--- src/rtl/ring_stop_router.sv ---
// One stop on the unidirectional 16-bit GPU flit ring: injects local flits,
// forwards through-traffic and ejects flits addressed to this node.

module ring_stop_fifo #(
  parameter int DEPTH = 4,
  parameter int W     = 16,
  localparam int AW   = $clog2(DEPTH),
  localparam int CW   = AW + 1
) (
  input  logic          ACLK,
  input  logic          ARESETn,
  input  logic          push,
  input  logic [W-1:0]  push_data,
  input  logic          pop,
  output logic [W-1:0]  head,
  output logic          full,
  output logic          empty,
  output logic [CW-1:0] count
);

  logic [W-1:0]  mem [DEPTH];
  logic [AW-1:0] wr_ptr;
  logic [AW-1:0] rd_ptr;
  logic          do_push;
  logic          do_pop;

  assign full    = (count == CW'(DEPTH));
  assign empty   = (count == '0);
  assign do_push = push && !full;
  assign do_pop  = pop && !empty;
  assign head    = mem[rd_ptr];

  // NOTE: storage is not reset; occupancy is tracked by the pointers and count alone.
  always_ff @(posedge ACLK) begin
    if (do_push) mem[wr_ptr] <= push_data;
  end

  always_ff @(posedge ACLK or negedge ARESETn) begin
    if (!ARESETn) begin
      wr_ptr <= '0;
      rd_ptr <= '0;
      count  <= '0;
    end else begin
      if (do_push) wr_ptr <= wr_ptr + AW'(1);
      if (do_pop)  rd_ptr <= rd_ptr + AW'(1);
      count <= count + CW'(do_push) - CW'(do_pop);
    end
  end

endmodule

module ring_stop_router #(
  parameter logic [5:0] NODE_ID    = 6'd2,
  parameter int         FIFO_DEPTH = 4,
  parameter int         STARVE_LIM = 8,
  localparam int        CW         = $clog2(FIFO_DEPTH) + 1
) (
  input  logic          ACLK,
  input  logic          ARESETn,
  input  logic [15:0]   loc_in_data,
  input  logic          loc_in_valid,
  output logic          loc_in_ready,
  output logic [15:0]   loc_out_data,
  output logic          loc_out_valid,
  input  logic          loc_out_ready,
  input  logic [15:0]   ring_in_data,
  input  logic          ring_in_valid,
  output logic          ring_in_ready,
  output logic [15:0]   ring_out_data,
  output logic          ring_out_valid,
  input  logic          ring_out_ready,
  output logic [CW-1:0] inj_count,
  output logic [CW-1:0] ej_count
);

  localparam int SW = $clog2(STARVE_LIM + 1);

  logic [15:0]   inj_head;
  logic          inj_full;
  logic          inj_empty;
  logic          inj_push;
  logic          inj_pop;
  logic          ej_full;
  logic          ej_empty;
  logic          ej_push;
  logic [15:0]   ej_data;
  logic [SW-1:0] starve_cnt;

  logic ring_self;
  logic inj_self;
  logic r_free;
  logic through_req;
  logic inj_req;
  logic starved;
  logic thr_ready;
  logic load_thr;
  logic inj_win;
  logic ring_eject;
  logic loopback;

  assign ring_self   = (ring_in_data[15:10] == NODE_ID);
  assign inj_self    = (inj_head[15:10] == NODE_ID);
  assign r_free      = !ring_out_valid || ring_out_ready;
  assign through_req = ring_in_valid && !ring_self;
  assign inj_req     = !inj_empty && !inj_self;
  assign starved     = (starve_cnt >= SW'(STARVE_LIM));

  // Through readiness does not depend on ring_in_valid; only a starved injector blocks it.
  assign thr_ready  = r_free && !(inj_req && starved);
  assign load_thr   = through_req && thr_ready;
  assign inj_win    = r_free && inj_req && (!through_req || starved);
  assign ring_eject = ring_in_valid && ring_self && !ej_full;
  assign loopback   = !inj_empty && inj_self && !ring_eject && !ej_full;

  assign inj_push = loc_in_valid && loc_in_ready;
  assign inj_pop  = inj_win || loopback;
  assign ej_push  = ring_eject || loopback;
  assign ej_data  = ring_eject ? ring_in_data : inj_head;

  assign loc_in_ready  = ARESETn && !inj_full;
  assign ring_in_ready = ARESETn && (ring_self ? !ej_full : thr_ready);
  assign loc_out_valid = !ej_empty;

  ring_stop_fifo #(.DEPTH(FIFO_DEPTH), .W(16)) u_inj_fifo (
    .ACLK      (ACLK),
    .ARESETn   (ARESETn),
    .push      (inj_push),
    .push_data (loc_in_data),
    .pop       (inj_pop),
    .head      (inj_head),
    .full      (inj_full),
    .empty     (inj_empty),
    .count     (inj_count)
  );

  ring_stop_fifo #(.DEPTH(FIFO_DEPTH), .W(16)) u_ej_fifo (
    .ACLK      (ACLK),
    .ARESETn   (ARESETn),
    .push      (ej_push),
    .push_data (ej_data),
    .pop       (loc_out_ready),
    .head      (loc_out_data),
    .full      (ej_full),
    .empty     (ej_empty),
    .count     (ej_count)
  );

  always_ff @(posedge ACLK or negedge ARESETn) begin
    if (!ARESETn) begin
      ring_out_valid <= 1'b0;
      ring_out_data  <= '0;
    end else if (r_free) begin
      ring_out_valid <= load_thr || inj_win;
      if (load_thr)     ring_out_data <= ring_in_data;
      else if (inj_win) ring_out_data <= inj_head;
    end
  end

  always_ff @(posedge ACLK or negedge ARESETn) begin
    if (!ARESETn) begin
      starve_cnt <= '0;
    end else if (inj_empty || inj_win) begin
      starve_cnt <= '0;
    end else if (inj_req && load_thr) begin
      starve_cnt <= starve_cnt + SW'(1);
    end
  end

endmodule

--- config.mk ---
export PLATFORM = asap7
export DESIGN_NAME = ring_stop_router
export DESIGN_NICKNAME = d
export VERILOG_FILES = /design/src/rtl/ring_stop_router.sv
export SDC_FILE = /design/constraint.sdc
export NUM_CORES = 1
export LEC_CHECK = 0
export BUFFER_PORTS_ARGS = -buffer_cell BUFx2_ASAP7_75t_R
export CAP_MARGIN = 20
export CORE_ASPECT_RATIO = 0.8
export CORE_MARGIN = 0.5
export CORE_UTILIZATION = 33
export CORNER = WC
export CTS_CLUSTER_DIAMETER = 10
export DETAILED_ROUTE_END_ITERATION = 10
export HOLD_SLACK_MARGIN = 2.0
export PLACE_DENSITY = 0.5
export SLEW_MARGIN = 20
export SYNTH_ARGS = -nofsm -noshare
export SYNTH_HDL_FRONTEND = slang
export SYNTH_SLANG_ARGS = --single-unit
--- constraint.sdc ---
# times in ps, capacitances in fF
create_clock -name ACLK -period 680 [get_ports ACLK]
set_clock_uncertainty 15 [all_clocks]
set_input_delay 68 -clock ACLK [delete_from_list [all_inputs] [get_ports ACLK]]
set_output_delay 68 -clock ACLK [all_outputs]
set_load 3 [all_outputs]
Yosys cells after proc, flatten, opt, wreduce, memory -nomap -nowiden. Memory sizes are Yosys's and may differ from the RTL's. Cells that the tools add are included. W data, S select, Z words.

Flip-flop bits (word level): 35. RAM bits: 128. Input bits: 38. Logic and storage cells: 76. Memories: 2.

Memory list: u_ej_fifo.mem (depth 4, width 16, read ports 1, clocked after memory_dff 0, write ports 1, RTL line 21) `logic [W-1:0] mem [DEPTH];`; u_inj_fifo.mem (depth 4, width 16, read ports 1, clocked after memory_dff 0, write ports 1, RTL line 21).

Add/subtract/negate cells: 9. $lt $le $gt $ge: 1. Equal/unequal tests: 4. Muxes and demuxes: 10. Reduce and logical (&&, ||, !) cells: 41.

Operators by type and width (count): $mux W16 (3); $logic_and A1 B1 Y1 (20); $eq A6 B2 Y1 const B (2); $logic_not A1 Y1 (10); $add A2 B1 Y2 const B (4); $mux W4 (2); $add A3 B1 Y3 (2); $eq A3 B3 Y1 const B (2); $logic_not A3 Y1 (2); $logic_or A1 B1 Y1 (6); $sub A3 B1 Y3 (2); $mux W1 (5); $add A4 B1 Y4 const B (1); $ge A4 B4 Y1 const B (1); $reduce_bool A2 Y1 (2); $reduce_and A2 Y1 (1).

Logic depth before layout (Yosys ltp). Gate-level depths: netlist of run 1. An unclocked memory read counts as a cell.

Depth after elaboration: 11. Gate-level depth with buffers: 12. Mapped depth without buffers: 10.

By module. A second synthesis of run 1 with hierarchy kept.

Cells, all modules: 917. Area total of the unflattened synthesis: 118.842 µm².

Modules (own cells, without submodules): ring_stop_fifo (u_inj_fifo) (instances 1, cells each 380, area an instance 49.499 µm², seq. area each 21.316 µm²); ring_stop_fifo (u_ej_fifo) (instances 1, cells each 376, area an instance 48.741 µm², seq. area each 21.316 µm²); ring_stop_router (instances 1, cells each 161, area an instance 20.602 µm², seq. area each 7.961 µm²).

Worst setup path after synthesis of run 1. OpenSTA, ideal clock, no wires.

Kind: register to register. Start: reg u_inj_fifo.rd_ptr[1]. End: reg u_inj_fifo.count[2]. Library setup time: 34.4 ps. Data arrival time: 592.3 ps. Required time: 630.6 ps. Setup slack: 38.3 ps. Stages on the path, launching flop included: 13. Period minus slack after synthesis: 641.7 ps. Cells stage by stage: DFFASRHQNx1 BUFx6f INVx1 BUFx4f AOI211x1 OR4x1 OR3x1 AO21x1 XNOR2x2 NOR2x1 FAx1 XNOR2x2 XNOR2x2.

Word-level cells in the longest chain between the ends: 9. Elaborated cells between the ends (all ways): 12. Classes of those cells: add/sub: 1; eq/ne: 1; reduce/logical: 9; memory: 1.

Ends and longest elaborated chain: start: declaration (RTL line 23) `logic [AW-1:0] rd_ptr;`; start signal: assignment (RTL line 45) `if (do_pop) rd_ptr <= rd_ptr + AW'(1);`; $mem_v2 Z4 W16 *; $eq A6 B2 Y1 * (RTL line 102) `assign inj_self = (inj_head[15:10] == NODE_ID);`; $logic_not A1 Y1 (RTL line 105) `assign inj_req = !inj_empty && !inj_self;`; $logic_and A1 B1 Y1 (RTL line 105); $logic_and A1 B1 Y1 (2 in series) (RTL line 111) `assign inj_win = r_free && inj_req && (!through_req || starved);`; $logic_or A1 B1 Y1 * (RTL line 116) `assign inj_pop = inj_win || loopback;`; $logic_and A1 B1 Y1 * (RTL line 30) `assign do_pop = pop && !empty;`; $sub A3 B1 Y3 * (RTL line 46) `count <= count + CW'(do_push) - CW'(do_pop);`; end signal: assignment (RTL line 46); end: declaration (RTL line 18) `output logic [CW-1:0] count`.

Every way passes the cells marked *; elsewhere a longest branch is shown, timed or not. A chain may end at the register's enable or synchronous reset.

Final worst setup path of run 1.
Start: reg u_inj_fifo.rd_ptr[0]. End: out ring_in_ready.

Word-level cells in the longest chain between the ends: 9.

Ends and longest elaborated chain: $mem_v2 Z4 W16; $eq A6 B2 Y1 (RTL line 102); $logic_not A1 Y1 (RTL line 105); $logic_and A1 B1 Y1 (RTL line 105); $logic_and A1 B1 Y1 (RTL line 109) `assign thr_ready = r_free && !(inj_req && starved);`; $logic_not A1 Y1 (RTL line 109); $logic_and A1 B1 Y1 (RTL line 109); $mux W1 (RTL line 121) `assign ring_in_ready = ARESETn && (ring_self ? !ej_full : thr_ready);`; $logic_and A1 B1 Y1 (RTL line 121); end: declaration (RTL line 68) `output logic ring_in_ready,`.

Every way passes these cells.

==> flow_metrics.env, run 1 <==
export IMPL_status="complete, no violations"
export IMPL_stdcell_count=1141
export IMPL_vias=7606
export IMPL_ant_nets=0
export IMPL_setup_violations=0
export IMPL_rrSetupSlack_ps=19
export IMPL_crit_required_ps=597
export IMPL_port_buffers=79
export IMPL_synth_commonest_cells="143 x AO21x1, 128 x DFFHQNx1, 114 x NOR2x1, 80 x INVx1, 54 x NAND2x1"
export IMPL_insertion_delay_ps=127
export IMPL_crit_type="flip-flop to output pin"
export IMPL_netlist_area_um2=113
export IMPL_slowest_delay_ps=90
export IMPL_dpl_cell_area_um2=121
export IMPL_gp_congestion=0.550
export IMPL_switchingPower_uw=464
export IMPL_cp_cell_sequence="BUFx6f -> BUFx4f -> AND2x2 -> AO211x2 -> AND4x1 -> AND3x2 -> OR2x6 -> AND3x1 -> OA21x2 -> BUFx6f"
export IMPL_internal_power_uw=852
export IMPL_final_util_pct=39.2
export IMPL_cts_tree="built"
export IMPL_cts_clk_slew_worst_paths_ps=27
export IMPL_grt_usage_pct=7.79
export IMPL_grt_max_degree=36
export IMPL_cts_buffers=17
export IMPL_seq_area_frac_synth_pct=44.6
export IMPL_nNetsFinal=1046
export IMPL_placed_cells=1043
export IMPL_cap_violations=0
export IMPL_timing_fmax_mhz=1510
export IMPL_drtIter0Drc=158
export IMPL_cp_arrival_ps=581
export IMPL_grt_pass1_vias=6870
export IMPL_ys_warn_count=1
export IMPL_synth_cell_types=36
export IMPL_cts_root_buf="BUFx4"
export IMPL_final_area_um2=133
export IMPL_cpMaxStageDelayCell="DFFASRHQNx1"
export IMPL_dp_hpwl_um=1650
export IMPL_synthArstFlopShare_pct=21.5
export IMPL_dieArea_um2=382
export IMPL_ir_worst_vdd_mv=2.68
export IMPL_ios=80
export IMPL_critPathTopFamily="simple AND/OR/NAND/NOR gates"
export IMPL_crit_buf_inv=3
export IMPL_fp_dieW_um=21.7
export IMPL_hp_class="input pin to async pin"
export IMPL_power_density_nw_per_um2=9890
export IMPL_crit_fanout=5
export IMPL_sequentialPowerShare_pct=36.0
export IMPL_gr_total_overflow=0
export IMPL_drive_above_1_share_pct=34.8
export IMPL_cts_sinks=163
export IMPL_critical_path_most_common_cell="BUFx6f"
export IMPL_yosys_area_top_type_share_pct=32.9
export IMPL_clockPowerShare_pct=17.4
export IMPL_coreArea_um2=340
export IMPL_p_comb_share_pct=46.6
export IMPL_die_h_um=17.6
export IMPL_htree_num_levels=4
export IMPL_firstDrtPassIters=4
export IMPL_drcViolationCount=0
export IMPL_finalHoldViolCount=0
export IMPL_area_delta_synth_final_pct=17.7
export IMPL_cp_start_kind="flip-flop"
export IMPL_yosysTopAreaCell="DFFHQNx1"
export IMPL_end_kind="output pin"
export IMPL_tightest_slew_ps=201
export IMPL_min_period_ps=664
export IMPL_wl_m3_um=1060
export IMPL_grt_pass1_wl_um=3680
export IMPL_rsz0062_at_grt="true"
export IMPL_ys_flop_type="DFFHQNx1"
export IMPL_ys_top_cells_by_area="DFFHQNx1 33%, DFFASRHQNx1 12%, AO21x1 11%"
export IMPL_switching_share_pct=35.2
export IMPL_ys_seq_elements=163
export IMPL_relSlewSlack_pct=37.2
export IMPL_rows=61
export IMPL_synthCells=842
export IMPL_maxSlewViolCount=0
export IMPL_fin_hold_ws_ps=13.3
export IMPL_fin_crit_sh_pct=97.6
export IMPL_synth_most_common_cell="AO21x1"
export IMPL_clk_path_buf_depth=2
export IMPL_num_antenna_cells=0
export IMPL_syn_avg_cell_area_um2=0.135
export IMPL_drt_wirelength_per_cell_um=2.08
export IMPL_m2Wirelength_um=1160
export IMPL_vias_per_cell=6.67
export IMPL_power_leakage_uw=1.43
export IMPL_initial_core_util_pct=33.4
export IMPL_dr_wl_m4_um=112
export IMPL_drt_wl_total_um=2380
## kinds of logic after synthesis
group | share of synthesized area, %
other cells | 0.0386
buf+inv | 7.55
xor+xnor | 2.12
fa+ha+maj | 0.360
simple gates | 19.6
compound gates | 25.7
flops | 44.6
## layout by cell type, fill, tap and decap left out, types with 2 or more instances in the layout
master | synthesis | routed
BUFx2 | 41 | 153
AO21x1 | 143 | 143
DFFHQNx1 | 128 | 128
NOR2x1 | 114 | 114
INVx1 | 80 | 79
NAND2x1 | 54 | 54
DFFASRHQNx1 | 35 | 35
TIEHIx1 | 1 | 35
OA21x2 | 34 | 34
AND2x2 | 33 | 33
OA211x2 | 29 | 29
BUFx10 | 0 | 18
OR2x2 | 18 | 17
AND3x1 | 16 | 15
XNOR2x2 | 15 | 15
OAI21x1 | 14 | 14
AO21x2 | 11 | 11
AO211x2 | 10 | 10
AOI211x1 | 10 | 10
AO32x1 | 10 | 10
AO221x1 | 7 | 7
BUFx3 | 7 | 7
OR3x1 | 6 | 6
BUFx6f | 6 | 5
INVx6 | 0 | 4
OR4x1 | 3 | 3
AND4x1 | 3 | 3
CKINVDCx5p33 | 0 | 3
BUFx24 | 0 | 3
AOI221x1 | 2 | 2
FAx1 | 2 | 2
INVx3 | 0 | 2
## metal layers
| metal | global-route usage [%] | share of wire (%) |
|---|---|---|
| M7 | 0 | 0 |
| M2 | 20.3 | 49 |
| M5 | 1.79 | 1.7 |
| M6 | 0 | 0 |
| M4 | 2.12 | 4.7 |
| M3 | 14.1 | 45 |
## registers in the layout, summed over array words and instances, names as in the netlist
register / count
starve_cnt: 4
ring_out_valid: 1
u_inj_fifo.count: 3
u_ej_fifo.rd_ptr: 2
u_inj_fifo.rd_ptr: 2
u_inj_fifo.wr_ptr: 2
ring_out_data: 16
u_inj_fifo.mem: 64
u_ej_fifo.mem: 64
u_ej_fifo.wr_ptr: 2
u_ej_fifo.count: 3
## power groups by stage
stage | registers [uW] | clock network (uW) | logic (uW)
floorplan | 468 | 0 | 522
global placement | 484 | 0 | 601
detailed placement | 483 | 0 | 602
CTS | 475 | 233 | 616
global route | 481 | 241 | 649
finish | 475 | 230 | 614
## final timing paths
check / cells after the start / start / to
max in group asynchronous: 3 / ARESETn / ring_out_valid$_DFFE_PN0P_
hold / removal: 3 / ARESETn / u_inj_fifo.wr_ptr[0]$_DFFE_PN0P_
min in group ACLK: 5 / ring_out_ready / ring_out_valid$_DFFE_PN0P_
setup reg to reg: 12 / u_inj_fifo.rd_ptr[0]$_DFFE_PN0P_ / u_inj_fifo.count[2]$_DFF_PN0_
setup / recovery: 10 / u_inj_fifo.rd_ptr[0]$_DFFE_PN0P_ / ring_in_ready
hold reg to reg: 1 / u_ej_fifo.mem[1][11]$_DFFE_PP_ / u_ej_fifo.mem[1][11]$_DFFE_PP_
## per-stage QoR
stage	setup TNS, ps	power (uW)	worst slack [ps]
after CTS	0	1320	0.916
after detailed placement	0	1090	23.7
final	0	1320	16.1
after floorplan	0	990	38.3
after global routing	-9.26	1370	-9.26
after global placement	0	1080	27.4
## worst register-to-register path: cells and delay by family, from the launching register on
kind	cells	stage delay, ps
adders and majority gates	1	38
and+or+nand+nor	3	146
AOI/OAI and AO/OA	2	77
buffers and inverters	3	100
DFF	1	95
xor gates and xnor gates	3	157
## timing repair
item,CTS,global route
pin swaps,2,2
endpoints found under the hold margin,126,0
setup endpoints to repair,1,2
hold buffers,59,0
resized for setup,8,6
cloned,2,0
setup buffers,4,1
## cell type report
class / instances / area [um^2]
clock buffers: 22 / 5.09
clock inverters: 10 / 1.92
fillers: 1745 / 206
inverters: 81 / 3.60
multi-input cells: 540 / 54.2
flip-flops and latches: 163 / 50.6
well taps: 122 / 3.56
tie cells: 35 / 1.53
repair buffers: 167 / 12.7
repair inverters: 1 / 0.0729
(Power assumes the default switching activity.)
==> inputs of run 2 (changes only) <==
--- a/config.mk
+++ b/config.mk
@@ -6,11 +6,11 @@
 export NUM_CORES = 1
 export LEC_CHECK = 0
 export BUFFER_PORTS_ARGS = -buffer_cell BUFx2_ASAP7_75t_R
-export CAP_MARGIN = 20
 export CORE_ASPECT_RATIO = 0.8
 export CORE_MARGIN = 0.5
 export CORE_UTILIZATION = 33
 export CORNER = WC
+export CTS_BUF_LIST = BUFx8_ASAP7_75t_R
 export CTS_CLUSTER_DIAMETER = 10
 export DETAILED_ROUTE_END_ITERATION = 10
 export HOLD_SLACK_MARGIN = 2.0
==> run 2 against run 1 <==
Effect of this change:
- routed wire length shrank 0.72%
- critical path depth is the same
- largest power group unchanged
- sequential power is essentially flat
- design area shrank 3.6%
- maximum frequency grew 1.0%
- non-clock buffer count shrank 40
- die area is the same
- critical endpoint unchanged
==> flow_metrics.env, run 2 (synthesis results as in run 1) <==
export IMPL_cts_tree="built"
export IMPL_slowest_delay_ps=95
export IMPL_crit_fanout=11
export IMPL_htree_num_levels=4
export IMPL_dieArea_um2=382
export IMPL_die_h_um=17.6
export IMPL_gp_congestion=0.550
export IMPL_timing_fmax_mhz=1520
export IMPL_cts_root_buf="BUFx8"
export IMPL_initial_core_util_pct=33.4
export IMPL_multi_input_area_um2=54.2
export IMPL_drtIter0Drc=174
export IMPL_placed_cells=1043
export IMPL_tightest_slew_ps=201
export IMPL_gr_total_overflow=0
export IMPL_dp_hpwl_um=1650
export IMPL_fin_hold_ws_ps=9.04
export IMPL_power_density_nw_per_um2=9740
export IMPL_nNetsFinal=1006
export IMPL_ir_worst_vdd_mv=2.47
export IMPL_area_delta_synth_final_pct=13.5
export IMPL_cp_cell_sequence="BUFx6f -> BUFx2 -> AND2x2 -> AO211x2 -> AOI221x1 -> AND3x2 -> OR2x6 -> AND3x1 -> OA21x2 -> BUFx2"
export IMPL_maxSlewViolCount=0
export IMPL_setup_violations=0
export IMPL_stdcell_count=1101
export IMPL_cts_buffers=17
export IMPL_p_total_uw=1250
export IMPL_cts_sinks=163
export IMPL_crit_buf_inv=3
export IMPL_cts_clk_slew_worst_paths_ps=28
export IMPL_drt_wirelength_per_cell_um=2.14
export IMPL_power_leakage_uw=1.34
export IMPL_drive_above_1_share_pct=32.2
export IMPL_coreArea_um2=340
export IMPL_vias=7387
export IMPL_hp_class="input pin to flip-flop"
export IMPL_ant_nets=0
export IMPL_ios=80
export IMPL_grt_usage_pct=7.71
export IMPL_cp_start_kind="flip-flop"
export IMPL_fill_cells=1723
export IMPL_insertion_delay_ps=93
export IMPL_grt_pass1_wl_um=3640
export IMPL_rows=61
export IMPL_final_common_cell="AO21x1"
export IMPL_cpMaxStageDelayCell="DFFASRHQNx1"
export IMPL_drt_wl_total_um=2360
export IMPL_tns_ps=0
export IMPL_fin_crit_sh_pct=96.6
export IMPL_grt_pass1_vias=6682
export IMPL_finalHoldViolCount=0
export IMPL_fp_dieW_um=21.7
export IMPL_min_period_ps=657
export IMPL_rsz0062_at_grt="true"
export IMPL_reg_largest_list="u_ej_fifo.mem: 64 flops, u_inj_fifo.mem: 64 flops, ring_out_data: 16 flops"
export IMPL_seq_area_um2=50.6
export IMPL_clk_path_buf_depth=2
export IMPL_crit_type="flip-flop to output pin"
export IMPL_vias_per_cell=6.71
export IMPL_status="complete, no violations"
export IMPL_relSlewSlack_pct=37.1
export IMPL_end_kind="output pin"
export IMPL_grt_max_degree=36
export IMPL_drcViolationCount=0
export IMPL_final_cell_mix="143 x AO21x1, 128 x DFFHQNx1, 114 x NOR2x1, 114 x BUFx2, 79 x INVx1"
export IMPL_critical_path_most_common_cell="BUFx2"
export IMPL_cp_arrival_ps=574
export IMPL_cap_violations=0
export IMPL_critPathTopFamily="simple AND/OR/NAND/NOR gates"
export IMPL_final_area_um2=129
export IMPL_num_antenna_cells=0
export IMPL_port_buffers=79
export IMPL_firstDrtPassIters=4
export IMPL_dpl_cell_area_um2=121
export IMPL_crit_required_ps=597
[run 2: cell types whose count changed in the layout (fill, tap and decap cells not counted), sizes merged]
cell,previous run,this run
INV,88,93
BUF,189,144
[run 2: final cells by class]
class,count,area share (%)
Clock inverter,15,1.79
Timing Repair inverter,1,0.0567
Timing Repair Buffer,127,7.55
Tie cell,35,1.19
Multi-Input combinational cell,540,42.2
Sequential cell,163,39.3
Tap cell,122,2.77
Clock buffer,17,2.31
Inverter,81,2.80
[run 2: worst register-to-register path, stage delays in order, from the launching register on]
cell and delay, ps:
DFFASRHQNx1 95, BUFx6f 39, BUFx3 31, INVx3 27
AOI211x1 37, OR4x1 73, OR3x1 52, AO21x1 40
XNOR2x2 50, NOR2x1 21, FAx1 38, XNOR2x2 64
XNOR2x2 43
[run 2: where the power goes]
| group | internal, uW | leakage (uW) | switching [uW] |
|---|---|---|---|
| logic | 315 | 0.777 | 292 |
| registers | 399 | 0.478 | 75.2 |
| clock network | 77.0 | 0.0816 | 92.4 |
[run 2: path summary, 6_finish.rpt]
path                                                       start                               end  slack, ps  cells after the start
min in group asynchronous                                ARESETn  u_inj_fifo.wr_ptr[0]$_DFFE_PN0P_         25                      2
worst max-delay path            u_inj_fifo.rd_ptr[0]$_DFFE_PN0P_                     ring_in_ready         23                     10
worst min-delay path                            ring_in_data[15]     ring_out_data[15]$_DFFE_PN0P_          9                      2
worst min register to register    u_ej_fifo.mem[1][11]$_DFFE_PP_    u_ej_fifo.mem[1][11]$_DFFE_PP_         62                      1
worst max register to register  u_inj_fifo.rd_ptr[0]$_DFFE_PN0P_     u_inj_fifo.count[2]$_DFF_PN0_         23                     12
max in group asynchronous                                ARESETn        ring_out_valid$_DFFE_PN0P_        580                      2
[run 2: timing repair]
| action | in CTS | in global routing |
|---|---|---|
| hold buffers | 22 | 0 |
| endpoints found under the hold margin | 70 | 0 |
| cloned | 2 | 0 |
| setup buffers | 2 | 0 |
| setup endpoints to repair | 1 | 2 |
| pin swaps | 0 | 1 |
| resized for setup | 5 | 4 |
[run 2: per-stage QoR]
stage / setup slack [ps] / util (%)
after floorplan: 38.3 / -
after global placement: 27.4 / 35.6
after detailed placement: 23.7 / 35.6
after CTS: 3.32 / 37.8
after global routing: -1.13 / 37.8
final: 22.8 / 37.8
[run 2: routing by layer]
layer	wire, um	global-route usage (%)	vias to the layer above
M1	-	-	3010
M2	1170	20.1	4076
M3	1040	13.9	233
M4	109	2.15	68
M5	44	1.77	0
M6	0	0	0
M7	0	0	-
==> inputs of run 3 (changes only) <==
--- a/config.mk
+++ b/config.mk
@@ -8,13 +8,14 @@
 export BUFFER_PORTS_ARGS = -buffer_cell BUFx2_ASAP7_75t_R
 export CORE_ASPECT_RATIO = 0.8
 export CORE_MARGIN = 0.5
-export CORE_UTILIZATION = 33
+export CORE_UTILIZATION = 61
 export CORNER = WC
 export CTS_BUF_LIST = BUFx8_ASAP7_75t_R
 export CTS_CLUSTER_DIAMETER = 10
+export CTS_CLUSTER_SIZE = 8
 export DETAILED_ROUTE_END_ITERATION = 10
-export HOLD_SLACK_MARGIN = 2.0
-export PLACE_DENSITY = 0.5
+export HOLD_SLACK_MARGIN = 3.0
+export PLACE_DENSITY = 0.82
 export SLEW_MARGIN = 20
 export SYNTH_ARGS = -nofsm -noshare
 export SYNTH_HDL_FRONTEND = slang
==> run 3 against run 2 <==
Effect of this change:
- total power shrank 1.5%
- routed wire length is 16% lower
- critical path depth down 1
- global-route usage up 3.8 points
- register-to-register slack better by 8 ps
- count of clock-buffer cells in the layout increased by 3
- hold slack worse by 2.6 ps
- utilization rose by 31 points
- die area shrank 44%
- worst setup slack got worse by 3.3 ps
- critical endpoint unchanged
==> flow_metrics.env, run 3 (synthesis results as in run 1) <==
export IMPL_power_density_nw_per_um2=9780
export IMPL_crit_required_ps=597
export IMPL_ir_worst_vdd_mv=3.31
export IMPL_rows=45
export IMPL_area_delta_synth_final_pct=11.3
export IMPL_tns_ps=0
export IMPL_reg_largest_list="u_ej_fifo.mem: 64 flops, u_inj_fifo.mem: 64 flops, ring_out_data: 16 flops"
export IMPL_clk_path_buf_depth=2
export IMPL_nNetsFinal=999
export IMPL_timing_fmax_mhz=1510
export IMPL_fin_crit_sh_pct=97.1
export IMPL_vias_per_cell=7.12
export IMPL_cp_start_kind="flip-flop"
export IMPL_finalHoldViolCount=0
export IMPL_cp_arrival_ps=578
export IMPL_crit_fanout=13
export IMPL_gr_total_overflow=0
export IMPL_hp_class="input pin to flip-flop"
export IMPL_cts_buffers=17
export IMPL_cts_clk_slew_worst_paths_ps=25
export IMPL_final_common_cell="AO21x1"
export IMPL_firstDrtPassIters=4
export IMPL_crit_type="flip-flop to output pin"
export IMPL_insertion_delay_ps=92
export IMPL_fin_hold_ws_ps=6.44
export IMPL_cts_tree="built"
export IMPL_drcViolationCount=0
export IMPL_min_period_ps=661
export IMPL_htree_num_levels=4
export IMPL_initial_core_util_pct=61.5
export IMPL_p_total_uw=1230
export IMPL_relSlewSlack_pct=37.6
export IMPL_rsz0062_at_grt="false"
export IMPL_ant_nets=0
export IMPL_vias=7560
export IMPL_fp_dieW_um=16.2
export IMPL_coreArea_um2=184
export IMPL_place_ws_ps=28.1
export IMPL_power_leakage_uw=1.32
export IMPL_tightest_slew_ps=200
export IMPL_dp_hpwl_um=1360
export IMPL_end_kind="output pin"
export IMPL_die_h_um=13.2
export IMPL_setup_violations=0
export IMPL_grt_pass1_wl_um=3210
export IMPL_final_cell_mix="143 x AO21x1, 128 x DFFHQNx1, 114 x NOR2x1, 112 x BUFx2, 80 x INVx1"
export IMPL_port_buffers=79
export IMPL_stdcell_count=1062
export IMPL_maxSlewViolCount=0
export IMPL_num_antenna_cells=0
export IMPL_grt_max_degree=59
export IMPL_grt_usage_pct=11.5
export IMPL_ios=80
export IMPL_dieArea_um2=214
export IMPL_cts_sinks=163
export IMPL_cts_root_buf="BUFx8"
export IMPL_drive_above_1_share_pct=31.5
export IMPL_drtIter0Drc=171
export IMPL_cap_violations=0
export IMPL_fin_ws_ps=19.5
export IMPL_grt_pass1_vias=6770
export IMPL_gp_congestion=0.583
export IMPL_drt_wl_total_um=1980
export IMPL_drt_wirelength_per_cell_um=1.86
export IMPL_placed_cells=1006
export IMPL_status="complete, no violations"
==> run 3: cell types whose count changed in the layout (fill, tap and decap cells not counted), sizes merged <==
cell,change
BUF,-4
CKINVDC,-4
INV,+1
==> run 3: power breakdown <==
part	total, uW	switching (uW)	internal [uW]
Sequential	473	73.1	399
Combinational	594	284	310
Clock	166	81.9	84.3
==> run 3: what timing repair did <==
action                                  CTS  global route
pin swaps                                 0             0
hold buffers                             16             5
endpoints found under the setup margin    1             2
gates cloned                              1             0
resized for setup                         2             3
setup buffers                             2             0
hold endpoints to repair                 54            11
==> run 3: path summary, 6_finish.rpt <==
kind / startpoint / endpoint / slack [ps] / cells after the start
worst max-delay path: u_inj_fifo.rd_ptr[0]$_DFFE_PN0P_ / ring_in_ready / 19 / 9
worst min-delay path: ring_in_data[14] / ring_out_data[14]$_DFFE_PN0P_ / 6 / 2
worst max register to register: u_inj_fifo.rd_ptr[0]$_DFFE_PN0P_ / u_inj_fifo.count[2]$_DFF_PN0_ / 31 / 11
worst min register to register: u_ej_fifo.mem[1][11]$_DFFE_PP_ / u_ej_fifo.mem[1][11]$_DFFE_PP_ / 61 / 1
max in group asynchronous: ARESETn / u_inj_fifo.rd_ptr[1]$_DFFE_PN0P_ / 528 / 3
min in group asynchronous: ARESETn / ring_out_data[7]$_DFFE_PN0P_ / 29 / 3
==> run 3: routing by layer <==
layer	GRT usage [%]	up-vias	share of wire [%]	wire [um]
M6	0	0	0	0
M1	-	2996	-	-
M5	2.13	0	1.4	28
M2	30.3	4062	41	819
M4	3.57	50	13	247
M7	0	-	0	0
M3	20.9	452	45	881
==> run 3: area by class of cell <==
type	instances	area [um^2]
well taps	90	2.62
fillers	1000	58.2
repair buffers	120	8.97
flip-flops and latches	163	50.6
repair inverters	1	0.0729
clock inverters	12	1.01
clock buffers	20	3.50
multi-input cells	540	54.2
inverters	81	3.60
tie cells	35	1.53
==> run 3: stage by stage <==
step / area, um^2 / utilization (%)
4_1_cts: 126 / 68.1
3_3_place_gp: 120 / 64.9
2_1_floorplan: 115 / -
3_5_place_dp: 120 / 64.9
6_report: 126 / 68.4
5_1_grt: 126 / 68.4
==> run 3: critical path, stage by stage, from the launching register on <==
cell	delay, ps
DFFASRHQNx1	104
BUFx3	44
INVx4	29
AO211x2	50
AND4x1	52
AND3x1	54
OR2x6	47
AND3x1	38
OA21x2	32
BUFx2	34
